===== config.mk =====
export PLATFORM = ihp-sg13g2
export DESIGN_NAME = busca_maior_flat
export DESIGN_NICKNAME = d
export VERILOG_FILES = /design/src/rtl/busca_maior_pkg.sv /design/src/rtl/busca_maior_if.sv /design/src/rtl/busca_maior_cmp.sv /design/src/rtl/busca_maior.sv /design/src/flat_wrapper.sv
export SDC_FILE = /design/constraint.sdc
export NUM_CORES = 1
export LEC_CHECK = 0
export BUFFER_PORTS_ARGS = -buffer_cell sg13g2_buf_2
export CAP_MARGIN = 30
export CELL_PAD_IN_SITES_DETAIL_PLACEMENT = 1
export CELL_PAD_IN_SITES_GLOBAL_PLACEMENT = 2
export CORE_MARGIN = 35
export CORE_UTILIZATION = 40
export CTS_CLUSTER_SIZE = 5
export DETAILED_ROUTE_END_ITERATION = 12
export PLACE_DENSITY_LB_ADDON = 0.1
export SYNTH_ARGS = -nofsm -noshare
export SYNTH_HDL_FRONTEND = slang
export SYNTH_SLANG_ARGS = --single-unit
export TNS_END_PERCENT = 100

===== constraint.sdc =====
create_clock -name clk -period 3.1 [get_ports clk]
set_clock_uncertainty 0.05 [all_clocks]
set_input_delay 0.465 -clock clk [delete_from_list [all_inputs] [get_ports clk]]
set_output_delay 0.465 -clock clk [all_outputs]
set_load 0.05 [all_outputs]

===== src/rtl/busca_maior_pkg.sv =====
// rtl/busca_maior_pkg.sv - shared widths, frame limit and FSM state encoding for busca_maior
package busca_maior_pkg;

    localparam int DATA_W       = 8;
    localparam int CNT_W        = 8;
    localparam int MAX_AMOSTRAS = 255;

    typedef enum logic {
        COLETA  = 1'b0,
        ENTREGA = 1'b1
    } estado_t;

endpackage


===== src/rtl/busca_maior_if.sv =====
// rtl/busca_maior_if.sv - sample-in / result-out handshake bundle for busca_maior
interface busca_maior_if;
    import busca_maior_pkg::*;

    logic              in_valid;
    logic              in_ready;
    logic [DATA_W-1:0] in_data;
    logic              out_valid;
    logic              out_ready;
    logic [DATA_W-1:0] out_max;
    logic [CNT_W-1:0]  out_idx;
    logic [CNT_W-1:0]  out_rep;

    // Block side: consumes samples, produces the frame result
    modport slave (
        input  in_valid, in_data, out_ready,
        output in_ready, out_valid, out_max, out_idx, out_rep
    );

    // Environment side: produces samples, consumes the frame result
    modport master (
        output in_valid, in_data, out_ready,
        input  in_ready, out_valid, out_max, out_idx, out_rep
    );

endinterface


===== src/rtl/busca_maior_cmp.sv =====
// rtl/busca_maior_cmp.sv - 8-bit tree comparator, flags a>b (M) and a==b (I)
module busca_maior_cmp
    import busca_maior_pkg::*;
(
    input  logic [DATA_W-1:0] i_a,
    input  logic [DATA_W-1:0] i_b,
    output logic              o_m,
    output logic              o_i
);

    logic [7:0] w_g0, w_e0;
    logic [3:0] w_g1, w_e1;
    logic [1:0] w_g2, w_e2;

    // Bit-level flags merged pairwise: the upper half decides unless it is equal
    always_comb begin
        w_g0 = i_a & ~i_b;
        w_e0 = ~(i_a ^ i_b);
        for (int k = 0; k < 4; k++) begin
            w_g1[k] = w_g0[2*k+1] | (w_e0[2*k+1] & w_g0[2*k]);
            w_e1[k] = w_e0[2*k+1] & w_e0[2*k];
        end
        for (int k = 0; k < 2; k++) begin
            w_g2[k] = w_g1[2*k+1] | (w_e1[2*k+1] & w_g1[2*k]);
            w_e2[k] = w_e1[2*k+1] & w_e1[2*k];
        end
        o_m = w_g2[1] | (w_e2[1] & w_g2[0]);
        o_i = w_e2[1] & w_e2[0];
    end

endmodule


===== src/rtl/busca_maior.sv =====
// rtl/busca_maior.sv - streaming frame max-finder: maximum, first index and repetition count
module busca_maior
    import busca_maior_pkg::*;
#(
    parameter int N_AMOSTRAS = 8
)(
    input  logic         clk,
    input  logic         rst,
    busca_maior_if.slave bus
);

    if (N_AMOSTRAS < 1 || N_AMOSTRAS > MAX_AMOSTRAS) begin : g_bad_n_amostras
        $error("busca_maior: N_AMOSTRAS out of range 1..255");
    end

    localparam logic [CNT_W-1:0] LAST_CNT = CNT_W'(N_AMOSTRAS - 1);

    estado_t           r_state;
    logic [CNT_W-1:0]  r_cnt;
    logic [DATA_W-1:0] r_max;
    logic [CNT_W-1:0]  r_idx;
    logic [CNT_W-1:0]  r_rep;
    logic              r_in_ready;
    logic              r_out_valid;

    logic              w_m;
    logic              w_i;
    logic              w_accept;

    busca_maior_cmp u_cmp (
        .i_a (bus.in_data),
        .i_b (r_max),
        .o_m (w_m),
        .o_i (w_i)
    );

    assign w_accept = bus.in_valid & r_in_ready;

    // Frame FSM with counter and max/idx/rep bank; handshake outputs are registered alongside the state
    always_ff @(posedge clk or posedge rst) begin
        if (rst) begin
            r_state     <= COLETA;
            r_cnt       <= '0;
            r_max       <= '0;
            r_idx       <= '0;
            r_rep       <= '0;
            r_in_ready  <= 1'b1;
            r_out_valid <= 1'b0;
        end else begin
            case (r_state)
                COLETA: begin
                    if (w_accept) begin
                        if (r_cnt == '0 || w_m) begin
                            // First sample of a frame or a strictly larger one restarts the tally
                            r_max <= bus.in_data;
                            r_idx <= r_cnt;
                            r_rep <= CNT_W'(1);
                        end else if (w_i) begin
                            // Equal sample: keep the earliest index, only count the repeat
                            r_rep <= r_rep + CNT_W'(1);
                        end
                        if (r_cnt == LAST_CNT) begin
                            r_cnt       <= '0;
                            r_state     <= ENTREGA;
                            r_in_ready  <= 1'b0;
                            r_out_valid <= 1'b1;
                        end else begin
                            r_cnt <= r_cnt + CNT_W'(1);
                        end
                    end
                end
                ENTREGA: begin
                    if (bus.out_ready) begin
                        r_state     <= COLETA;
                        r_in_ready  <= 1'b1;
                        r_out_valid <= 1'b0;
                    end
                end
                default: begin
                    r_state     <= COLETA;
                    r_in_ready  <= 1'b1;
                    r_out_valid <= 1'b0;
                end
            endcase
        end
    end

    assign bus.in_ready  = r_in_ready;
    assign bus.out_valid = r_out_valid;
    assign bus.out_max   = r_max;
    assign bus.out_idx   = r_idx;
    assign bus.out_rep   = r_rep;

endmodule


===== src/flat_wrapper.sv =====
// flat-port wrapper written by rule: the top's interface ports become plain ports
module busca_maior_flat import busca_maior_pkg::*;
#(
    parameter int N_AMOSTRAS = 8
)
  (clk, rst, bus_in_valid, bus_in_data, bus_out_ready, bus_in_ready, bus_out_valid, bus_out_max, bus_out_idx, bus_out_rep);
  busca_maior_if bus_i ();
  input  logic clk;
  input  logic rst;
  input wire logic [$bits(bus_i.in_valid)-1:0] bus_in_valid;
  input wire logic [$bits(bus_i.in_data)-1:0] bus_in_data;
  input wire logic [$bits(bus_i.out_ready)-1:0] bus_out_ready;
  output wire logic [$bits(bus_i.in_ready)-1:0] bus_in_ready;
  output wire logic [$bits(bus_i.out_valid)-1:0] bus_out_valid;
  output wire logic [$bits(bus_i.out_max)-1:0] bus_out_max;
  output wire logic [$bits(bus_i.out_idx)-1:0] bus_out_idx;
  output wire logic [$bits(bus_i.out_rep)-1:0] bus_out_rep;
  assign bus_i.in_valid = bus_in_valid;
  assign bus_i.in_data = bus_in_data;
  assign bus_i.out_ready = bus_out_ready;
  assign bus_in_ready = bus_i.in_ready;
  assign bus_out_valid = bus_i.out_valid;
  assign bus_out_max = bus_i.out_max;
  assign bus_out_idx = bus_i.out_idx;
  assign bus_out_rep = bus_i.out_rep;
  busca_maior #(.N_AMOSTRAS(N_AMOSTRAS)) u_core (.clk(clk), .rst(rst), .bus(bus_i));
endmodule

==> results of run 1 <==
-- per-layer routing --
layer   vias to the layer above  wire length (um)
Metal5                        -                 0
Metal2                      596              3590
Metal1                      712                 -
Metal3                       14              2910
Metal4                        0                75
-- worst register-to-register path: cells and delay by family, from the launching register on --
kind / cells / stage delay [ns]
compound gates: 2 / 0.50
simple gates: 2 / 0.26
flops: 1 / 0.22
buf+inv: 1 / 0.20
mux: 1 / 0.18
xor+xnor: 1 / 0.11
-- final timing paths --
kind / cells past startpoint / endpoint / slack (ns) / startpoint
setup / recovery: 8 / u_core.bus.out_max[5]$_DFFE_PP0P_ / 1.36 / bus_in_data[3]
hold / removal: 1 / u_core.r_cnt[7]$_DFFE_PP0P_ / 0.26 / u_core.r_cnt[7]$_DFFE_PP0P_
setup reg to reg: 7 / u_core.bus.out_max[5]$_DFFE_PP0P_ / 1.44 / u_core.bus.out_max[3]$_DFFE_PP0P_
hold reg to reg: 1 / u_core.r_cnt[7]$_DFFE_PP0P_ / 0.26 / u_core.r_cnt[7]$_DFFE_PP0P_
max in group asynchronous: 5 / u_core.bus.out_idx[3]$_DFFE_PP0P_ / 1.81 / rst
min in group asynchronous: 2 / u_core.bus.out_rep[1]$_DFFE_PP0P_ / 0.46 / rst
-- layout make-up --
class | count | area share
multi-input combinational | 121 | 0.371
sequential | 35 | 0.469
inverter | 5 | 0.00744
timing repair buffer | 46 | 0.110
clock inverter | 5 | 0.00744
clock buffer | 9 | 0.0357
-- cell families after synthesis --
kind of cell | after synthesis | synth area share
compound gates | 24 | 0.0825
xor+xnor | 11 | 0.0504
buf+inv | 10 | 0.0298
flops | 35 | 0.542
mux | 16 | 0.0917
simple gates | 70 | 0.204
-- sequential cells by signal, indices dropped and copies added, names as in the netlist --
| signal | flops |
|---|---|
| u_core.r_state | 1 |
| u_core.bus.out_rep | 8 |
| u_core.bus.out_max | 8 |
| u_core.r_cnt | 8 |
| u_core.bus.in_ready | 1 |
| u_core.bus.out_valid | 1 |
| u_core.bus.out_idx | 8 |
-- power breakdown --
group | internal [uW] | switching [uW]
Combinational | 253 | 406
Sequential | 816 | 93.0
Clock | 111 | 113
Total | 1180 | 612
-- cell usage after synthesis, drive strengths merged --
library cell	n
o21ai	11
xnor2	8
xor2	3
a221oi	2
nor2b	5
or2	2
a21o	9
nor2	9
nand2b	12
nor3	2
buf	5
dfrbpq	35
nand2	17
and2	3
nand3	5
and4	3
nand4	10
nor4	1
a21oi	2
inv	5
mux2	16
and3	1
-- stage by stage --
stage | setup slack, ns | utilization | instance area, sq um | hold slack, ns
floorplan | 1.51 | - | 3170 | 0.229
global placement | 1.17 | 0.474 | 3500 | 0.243
detailed placement | 1.13 | 0.474 | 3500 | 0.251
CTS | 1.36 | 0.495 | 3660 | 0.262
global route | 1.26 | 0.495 | 3660 | 0.275
finish | 1.36 | 0.495 | 3660 | 0.257
-- layout by cell type, fill, tap and decap left out --
cell type	count
sg13g2_nand3_1	5
sg13g2_nor2b_1	4
sg13g2_nor3_1	2
sg13g2_or2_1	2
sg13g2_and3_1	1
sg13g2_a21oi_1	2
sg13g2_dfrbpq_1	35
sg13g2_nor2b_2	1
sg13g2_nand4_1	10
sg13g2_buf_2	37
sg13g2_nand2b_1	12
sg13g2_xnor2_1	8
sg13g2_nor4_2	1
sg13g2_inv_1	10
sg13g2_a21o_1	9
sg13g2_nand2_1	16
sg13g2_nand2_2	1
sg13g2_and2_1	3
sg13g2_o21ai_1	11
sg13g2_nor2_1	9
sg13g2_a221oi_1	2
sg13g2_xor2_1	3
sg13g2_and4_1	3
sg13g2_buf_4	9
sg13g2_buf_1	9
sg13g2_mux2_1	16
==> results.txt, run 1 <==
The flow ran to the end, and the final reports show no timing, DRC or antenna violations. The leakage power figure is 0.232 uW. The number of global-route vias before repair came to between 1k and 1.5k. The die extent in x is 159 um. In the global route stage, Metal2 resource usage came out at 0.0867. After synthesis, the cell types taking the most area are sg13g2_dfrbpq_1 54%, sg13g2_mux2_1 9.2%, sg13g2_nand2_1 3.7%. The site row count is 22.

The number of DRC violations after detailed-routing iteration 0 is just under 80. The quantity of I/O buffers inserted on ports is 37. The critical path data required time is 3.15 ns. The TritonCTS clock tree is built.

The detailed placement HPWL came out at approximately 5100 um. The global-route wire length before repair came out at between 9000 and 10000 um. The net count after synthesis is 178. The filler cells instantiated in the layout total a little under 500.

The number of tap instances came out at 0. The slowest stage cell on the critical path is sg13g2_o21ai_1. The Metal4 track demand over resource came out at 0. The repair_antennas step left the layout with diodes totalling 0.

Counting the buffers created by CTS gives 9. The overall die height came out at between 150 and 200 um. The transition at the pin with the smallest max-transition slack came out at about 0.4 ns. The remaining antenna violation count is 0.

The clock-pin slew on the worst setup and hold paths came out at 0.04 ns. The delay of the slowest critical-path stage came out at approximately 0.37 ns. The maximum number of pins on one net before global-route repair is 9.

The area growth from synthesis to layout is 15.5%. The portion of the post-synthesis area used by sequential elements is 0.542. The total count of hold-check failures in the final report came out at 0. For this run, the number of Yosys warnings is 1. Counting every sink on the clock net gives 35.

The signal on the critical path passes through buf_2 -> xor2_1 -> nor3_1 -> a221oi_1 -> o21ai_1 -> nand2_2 -> buf_1 -> mux2_1. The maximum resistive drop on vdd is 4.24 mV. The gate family responsible for the most delay along the worst path is compound AO/OA/AOI/OAI gates. In this run the count of I/O pins placed on the die edge is 38. For this run, design rule violations remaining after detail routing come to 0.

The finished layout holds approximately 220 standard cells, fillers aside. The clock root buffer is sg13g2_buf_4. The fraction of layout cells with a size suffix above 1 is 0.222. The count of placed standard cells including taps is 207. The number of setup buffers added after CTS is 0. The footprint of the flip-flops and latches came out at about 0.0017 sq mm. In this run the power density over the cells is roughly 500 mW/mm^2. The clock period minus final worst setup slack came out at 1.74 ns. The number of library cell types mapped by synthesis is 26.

The tightest min-delay check is of the flop to flop type. The area of the die is roughly 0.025 sq mm. The most used routing layer in global routing is Metal2.

The post-detailed-route via-to-cell ratio came out at approximately 6. The routed length per placed instance is 29.8 um. The share of the clock period used by the worst path is 0.562. The via count of the routed design came out at 1322.

Max-cap violations in this run came to 0. The combined global-route utilization of all metal layers is 0.0353. The deepest clock path buffer count came out at 2. The global-route Metal3 utilization came out at 0.0575. The number of hold buffers added after CTS came out at 0. Together, buffers and inverters on the worst path number 2. The weighted congestion at the end of routability-driven global placement came out at between 0.5 and 0.6.

The number of max-fanout violations in the final report came out at 0. The first-pass iteration count of the detailed router came out at 4. The critical path in this run is classified as input port to flop. The starting utilization of the core area came out at 0.429. The synthesized cell area is roughly 0.0032 sq mm. The area share of the leading cell type in the synthesized netlist came out at 0.542. Setup repair after global routing left no endpoint under its margin. The total length of routed wires came out at approximately 6600 um. The data arrival time of the critical path came out at ~1.8 ns. The core footprint is 0.00738 sq mm. The H-tree depth is 3. STA classifies the critical path startpoint as an input port.

The global route total overflow is 0. The final-layout setup total negative slack came out at 0 ns. The post-cts gate resize count came out at 0. The number of nets in the layout is 230.

Setup violations remaining at the end of the flow were counted as 0. STA classifies the critical path endpoint as a flop. In this run the worst path has a maximum fanout of 8. After synthesis the netlist holds a flip-flop and latch count of 35.

The area of the multi-input gates came out at around 0.0014 sq mm. The library cell with the largest summed area after synthesis is sg13g2_dfrbpq_1. The final total power is around 1800 uW. The later pin in the worst-skew pair is clocked with a latency of about 0.22 ns. For this run, the top clock speed supported by timing is between 500 and 600 MHz. The initial antenna violation count is 0. The worst pin sits at a relative slew slack of 0.837. The mean instance size in the synthesized netlist is about 19 sq um. Synthesis handed over a netlist of about 170 instances. The max-slew violation count is 0.
(Power assumes the default switching activity.)
==> inputs of run 2 (changes only) <==
--- a/config.mk
+++ b/config.mk
@@ -10,7 +10,7 @@
 export CELL_PAD_IN_SITES_DETAIL_PLACEMENT = 1
 export CELL_PAD_IN_SITES_GLOBAL_PLACEMENT = 2
 export CORE_MARGIN = 35
-export CORE_UTILIZATION = 40
+export CORE_UTILIZATION = 37
 export CTS_CLUSTER_SIZE = 5
 export DETAILED_ROUTE_END_ITERATION = 12
 export PLACE_DENSITY_LB_ADDON = 0.1
==> constraint.sdc (replaced) <==
create_clock -name clk -period 1.7 [get_ports clk]
set_clock_uncertainty 0.05 [all_clocks]
set_input_delay 0.255 -clock clk [delete_from_list [all_inputs] [get_ports clk]]
set_output_delay 0.255 -clock clk [all_outputs]
set_load 0.05 [all_outputs]
==> results.txt, run 2 (synthesis gave the netlist of run 1 again) <==
The run finished with clean final reports. The tightest min-delay check is of the input port to flop type. The die extent in x came out at roughly 160 um. The post-detailed-route via-to-cell ratio is between 6 and 7. After detailed routing, the average wire length per cell comes to about 32 um.

The final-layout setup total negative slack came out at 0 ns. The combined global-route utilization of all metal layers came out at 0.0365. The global-route wire length before repair came out at around 10000 um. The number of DRC violations after detailed-routing iteration 0 came out at 53. The number of max-fanout violations in the final report came out at 0. Summed over all nets, the half-perimeter wirelength after detailed placement is between 5000 and 6000 um.

The total clock buffers created by CTS is 9. The largest fanout on the critical path is 8. The area growth from synthesis to layout is 16.4%. Setup violations remaining at the end of the flow were counted as 0. The initial antenna violation count is 0. Setup repair after global routing left no endpoint under its margin. Row generation in the floorplan step produced 23 rows. The starting utilization of the core area came out at 0.395. Leaving out fill and tap cells, the most frequent cells in the layout are 40 x sg13g2_buf_2, 35 x sg13g2_dfrbpq_1, 16 x sg13g2_nand2_1, 16 x sg13g2_mux2_1, 12 x sg13g2_nand2b_1.

The area of the die is roughly 0.026 sq mm. The fraction of layout cells with a size suffix above 1 is 0.243. The total power density per cell area came out at around 900 mW/mm^2. The relative slew slack came out at 0.873. The congestion estimate from routability-driven global placement came to between 0.4 and 0.5. The type of element launching the critical path is a flop.

The I/O pin total came out at 38. The clock period minus final worst setup slack came out at roughly 1.5 ns. The number of global-route vias before repair came to around 1.5k.

The number of hold buffers added after CTS came out at 0. The clock-pin slew on the worst setup and hold paths is 0.04 ns. The number of tap instances came out at 0. The clock net sink count came out at 35. The first-pass iteration count of the detailed router came out at 4.

In this run the standard cell core region covers approximately 0.008 sq mm. The worst setup path is captured at a flop. TritonCTS built the clock tree.

The critical setup path kind is flop to flop. The max-cap violation count came out at 0. The data arrival time of the critical path is about 1.5 ns.

Summed over all layers, the global routing overflow is 0. Input and output buffers added on the ports amount to 37. The length of routed Metal3 wiring is approximately 3000 um. The clock root buffer is sg13g2_buf_4.

The worst-case hold slack is about 0.19 ns. The post-CTS repair timing setup buffer count came out at 0. Summed over all cells, the static leakage comes to between 0.2 and 0.3 uW.

After detailed routing, the Metal4 layer carries between 20 and 25 um of wire. The total count of hold-check failures in the final report came out at 0. Leaving out fill and tap cells, the most frequent cell in the layout is sg13g2_buf_2. The number of design rule violations left after detail routing is 0. Summed over all layers, the routed wires come to around 7000 um. Overall power consumption after layout is estimated at around 3300 uW. The detail route stage leaves a number of antenna-violating nets equal to 0. The floorplan step set the die height to 163 um. The upper clock frequency limit came out at between 600 and 700 MHz. The detailed router put a total of just under 4000 um of wire on Metal2.

For the pin with the worst max-slew slack, the measured transition is ~0.32 ns. The post-cts gate resize count is 0. The max-slew violation count came out at 0.

The critical path data required time is around 1.8 ns. The deepest clock path buffer count is 2. The count of antenna diodes in the layout came out at 0.

The worst-skew pair later-pin latency is about 0.22 ns. The maximum resistive drop on vdd is just over 5 mV. Entering global routing, the biggest net connects 9 pins. The share of the clock period used by the worst path came out at 0.853. The via count of the routed design is around 1.3k.

For this run, the post-layout net count is ~230. The H-tree generated during clock tree synthesis spans 3 levels.
[run 2: changes by cell type in the layout (fill, tap and decap cells not counted)]
| cell | previous run | this run |
|---|---|---|
| sg13g2_buf_2 | 37 | 40 |
| sg13g2_buf_4 | 9 | 11 |
| sg13g2_buf_1 | 9 | 5 |
[run 2: path summary, 6_finish.rpt]
| kind | from | end | slack (ns) | cells after the start |
|---|---|---|---|---|
| max in group asynchronous | rst | u_core.bus.out_max[3]$_DFFE_PP0P_ | 0.89 | 4 |
| worst max-delay path | u_core.r_cnt[4]$_DFFE_PP0P_ | u_core.bus.out_rep[2]$_DFFE_PP0P_ | 0.25 | 7 |
| worst max register to register | u_core.r_cnt[4]$_DFFE_PP0P_ | u_core.bus.out_rep[2]$_DFFE_PP0P_ | 0.25 | 7 |
| worst min-delay path | bus_in_data[7] | u_core.bus.out_max[7]$_DFFE_PP0P_ | 0.19 | 2 |
| worst min register to register | u_core.bus.out_valid$_DFFE_PP0P_ | u_core.bus.out_valid$_DFFE_PP0P_ | 0.26 | 1 |
| min in group asynchronous | rst | u_core.bus.out_valid$_DFFE_PP0P_ | 0.34 | 2 |
[run 2: layout make-up]
cell class | count | area (sq um)
clock inverters | 5 | 27.2
clock buffers | 9 | 131
flip-flops and latches | 35 | 1710
repair buffers | 47 | 428
inverters | 5 | 27.2
fillers | 551 | 4330
multi-input cells | 121 | 1360
[run 2: worst max-delay path, stage by stage (launching register included)]
cell,delay (ns)
sg13g2_dfrbpq_1,0.25
sg13g2_nor4_2,0.07
sg13g2_nor2b_2,0.10
sg13g2_a221oi_1,0.27
sg13g2_nand2_1,0.11
sg13g2_o21ai_1,0.10
sg13g2_buf_1,0.21
sg13g2_a21o_1,0.16
[run 2: metrics by stage]
| stage | instance area [sq um] | utilization | setup slack [ns] | cells |
|---|---|---|---|---|
| 2_1_floorplan | 3170 | - | 0.214 | 166 |
| 3_3_place_gp | 3530 | 0.440 | 0.218 | 208 |
| 3_5_place_dp | 3530 | 0.440 | 0.175 | 208 |
| 4_1_cts | 3690 | 0.460 | 0.240 | 222 |
| 5_1_grt | 3690 | 0.460 | 0.118 | 222 |
| 6_report | 3690 | 0.460 | 0.250 | 222 |
[run 2: layer usage]
| layer | track usage | part of all wire | vias up |
|---|---|---|---|
| Metal1 | - | - | 715 |
| Metal2 | 0.0907 | 0.56 | 617 |
| Metal3 | 0.0586 | 0.43 | 4 |
| Metal4 | 0 | 0.0033 | 0 |
| Metal5 | 0 | 0 | - |
[run 2: power by group]
group	switching, uW	internal (uW)
registers	176	1490
clock network	195	203
logic	755	483
total	1130	2170
==> inputs of run 3 (changes only) <==
==> constraint.sdc (replaced) <==
create_clock -name clk -period 1.7 [get_ports clk]
set_clock_uncertainty 0.05 [all_clocks]
set_input_delay 0.34 -clock clk [delete_from_list [all_inputs] [get_ports clk]]
set_output_delay 0.34 -clock clk [all_outputs]
set_load 0.05 [all_outputs]
==> results.txt, run 3 (synthesis gave the netlist of run 1 again) <==
The standard cell area after detailed placement came out at 0.00355 sq mm. STA classifies the critical path endpoint as a flop. The count of antenna diodes in the layout is 0.

The starting utilization of the core area came out at 0.395. The H-tree depth came out at 3. The setup slack of the most critical reg-to-reg path came out at roughly 0.25 ns.

The first-pass iteration count of the detailed router is 4. The post-detailed-route via-to-cell ratio came out at slightly above 6. The area of the die came out at 0.0264 sq mm. The leakage power figure came out at 0.269 uW.

Derived from the worst setup path, the maximum achievable clock frequency is about 690 MHz. Walking the worst path, the cells encountered are xor2_1 -> nor3_1 -> a221oi_1 -> o21ai_1 -> nand2_2 -> buf_8 -> mux2_1. The largest fanout on the critical path is 8. The relative slew slack came out at 0.880. For this design, the slowest cell found on the critical path is sg13g2_dfrbpq_1.

The floorplan has 23 rows. The initial antenna violation count is 0. Clock-pin slew was measured on the worst setup and hold paths at 0.04 ns. Setup violations remaining at the end of the flow were counted as 0.

The first global-routing pass estimated roughly 10000 um of wire. The number of global-route vias before repair came out at around 1.5k. The post-cts gate resize count is 0.

The flow ran to the end, and the final reports show no timing, DRC or antenna violations. The post-CTS repair timing setup buffer count came out at 0. The area growth from synthesis to layout came out at 17.0%.

The global route total overflow came out at 0. The die extent in x came out at between 150 and 200 um. The overall die height came out at 163 um. The max-slew violation count is 0. The total clock buffers created by CTS is 9.

Setup repair after global routing left no endpoint under its margin. The data arrival time of the critical path came out at 1.51 ns. The cell area after layout came out at between 0.003 and 0.004 sq mm.

Measured on the finished design, the core utilization comes to 0.462. Together, buffers and inverters on the worst path number 1. The max-cap violation count is 0. Of the cells placed in the final design, the portion with a size suffix greater than 1 is 0.227. Port buffering added 37 buffers. The clock root buffer is sg13g2_buf_4.

For this run, the number of standard cells in the final layout without fillers is 225. The number of max-fanout violations in the final report is 0. The maximum resistive drop on vdd is ~3.3 mV. Counting I/O delays and the setup requirement, the final critical path takes 1.45 ns. The total power density per cell area is a little under 900 mW/mm^2. The total count of hold-check failures in the final report was 0. The critical path data required time came out at 1.75 ns.

The path category of the worst min-delay check is flop to flop. The deepest clock path buffer count came out at 2. The gate family responsible for the most delay along the worst path is simple AND/OR/NAND/NOR gates. The detailed placement HPWL is about 5400 um.

The critical setup path kind is flop to flop. Across all layers, the routed design uses 1358 vias. The number of tap instances came out at 0. The total length of routed wires came out at between 6000 and 7000 um.

The routed length per placed instance is roughly 30 um. The TritonCTS clock tree is built. The final-layout setup total negative slack is 0 ns.

The minimum setup slack after placement came out at 0.0706 ns. After the last flow step, the layout net total stands at between 200 and 250. The number of hold buffers added after CTS came out at 0. The tree built by TritonCTS fans out to 35 sinks. The minimum setup slack in the final design is 0.248 ns. The most common library cell in the layout ignoring fill and taps is sg13g2_buf_2.

The worst setup path is launched from a flop. The maximum number of pins on one net before global-route repair came out at 9. The delay of the slowest critical-path stage is 0.23 ns.

The number of design rule violations left after detail routing is 0. The share of the clock period used by the worst path is 0.854. The number of placed instances, taps included, is between 200 and 250. The clock reaches the later pin of the worst-skew pair after around 0.22 ns. The transition at the pin with the smallest max-transition slack is 0.301 ns. The I/O pin total is 38.

Routability-driven placement finished with a final weighted congestion of ~0.50. The combined global-route utilization of all metal layers came out at 0.0360. The remaining antenna violation count came out at 0. After floorplanning, the core was sized to cover ~0.008 sq mm. Leaving out fill and tap cells, the most frequent cells in the layout are 38 x sg13g2_buf_2, 35 x sg13g2_dfrbpq_1, 16 x sg13g2_nand2_1, 16 x sg13g2_mux2_1, 12 x sg13g2_nand2b_1. The number of DRC violations after detailed-routing iteration 0 came out at between 40 and 50.
## run 3: per-layer routing
metal	track usage	vias up	routed length (um)
Metal3	0.0570	12	2970
Metal1	-	721	-
Metal2	0.0905	625	3790
Metal4	0	0	61
Metal5	0	-	0
## run 3: path summary, 6_finish.rpt
path                                              startpoint                           endpoint  cells after the start
setup / recovery           u_core.bus.out_max[3]$_DFFE_PP0P_  u_core.bus.out_idx[4]$_DFFE_PP0P_                      7
hold / removal              u_core.bus.out_valid$_DFFE_PP0P_   u_core.bus.out_valid$_DFFE_PP0P_                      1
setup reg to reg           u_core.bus.out_max[3]$_DFFE_PP0P_  u_core.bus.out_idx[4]$_DFFE_PP0P_                      7
hold reg to reg             u_core.bus.out_valid$_DFFE_PP0P_   u_core.bus.out_valid$_DFFE_PP0P_                      1
max in group asynchronous                                rst  u_core.bus.out_max[2]$_DFFE_PP0P_                      3
min in group asynchronous                                rst  u_core.bus.out_max[6]$_DFFE_PP0P_                      2
## run 3: area by class of cell
class	count	area [sq um]
fillers	546	4310
flip-flops and latches	35	1710
multi-input cells	121	1360
repair buffers	50	448
clock buffers	9	131
clock inverters	5	27.2
inverters	5	27.2
## run 3: worst reg2reg max path, delay by kind of cell (launching register included)
kind | cells | stage delay [ns]
flip-flops | 1 | 0.23
XOR/XNOR | 1 | 0.12
buffers and inverters | 1 | 0.14
AO/OA/AOI/OAI | 2 | 0.29
AND/OR/NAND/NOR | 2 | 0.37
multiplexers | 1 | 0.13
## run 3: report_power, final
group | internal (uW) | switching (uW) | total [uW]
registers | 1490 | 174 | 1660
logic | 492 | 749 | 1240
clock network | 203 | 209 | 412
total | 2180 | 1130 | 3310
## run 3: stage by stage
| stage | hold WS (ns) | total power, uW |
|---|---|---|
| global route | 0.256 | 3480 |
| floorplan | 0.229 | 2580 |
| global placement | 0.244 | 2910 |
| finish | 0.261 | 3310 |
| detailed placement | 0.253 | 2950 |
| CTS | 0.263 | 3360 |
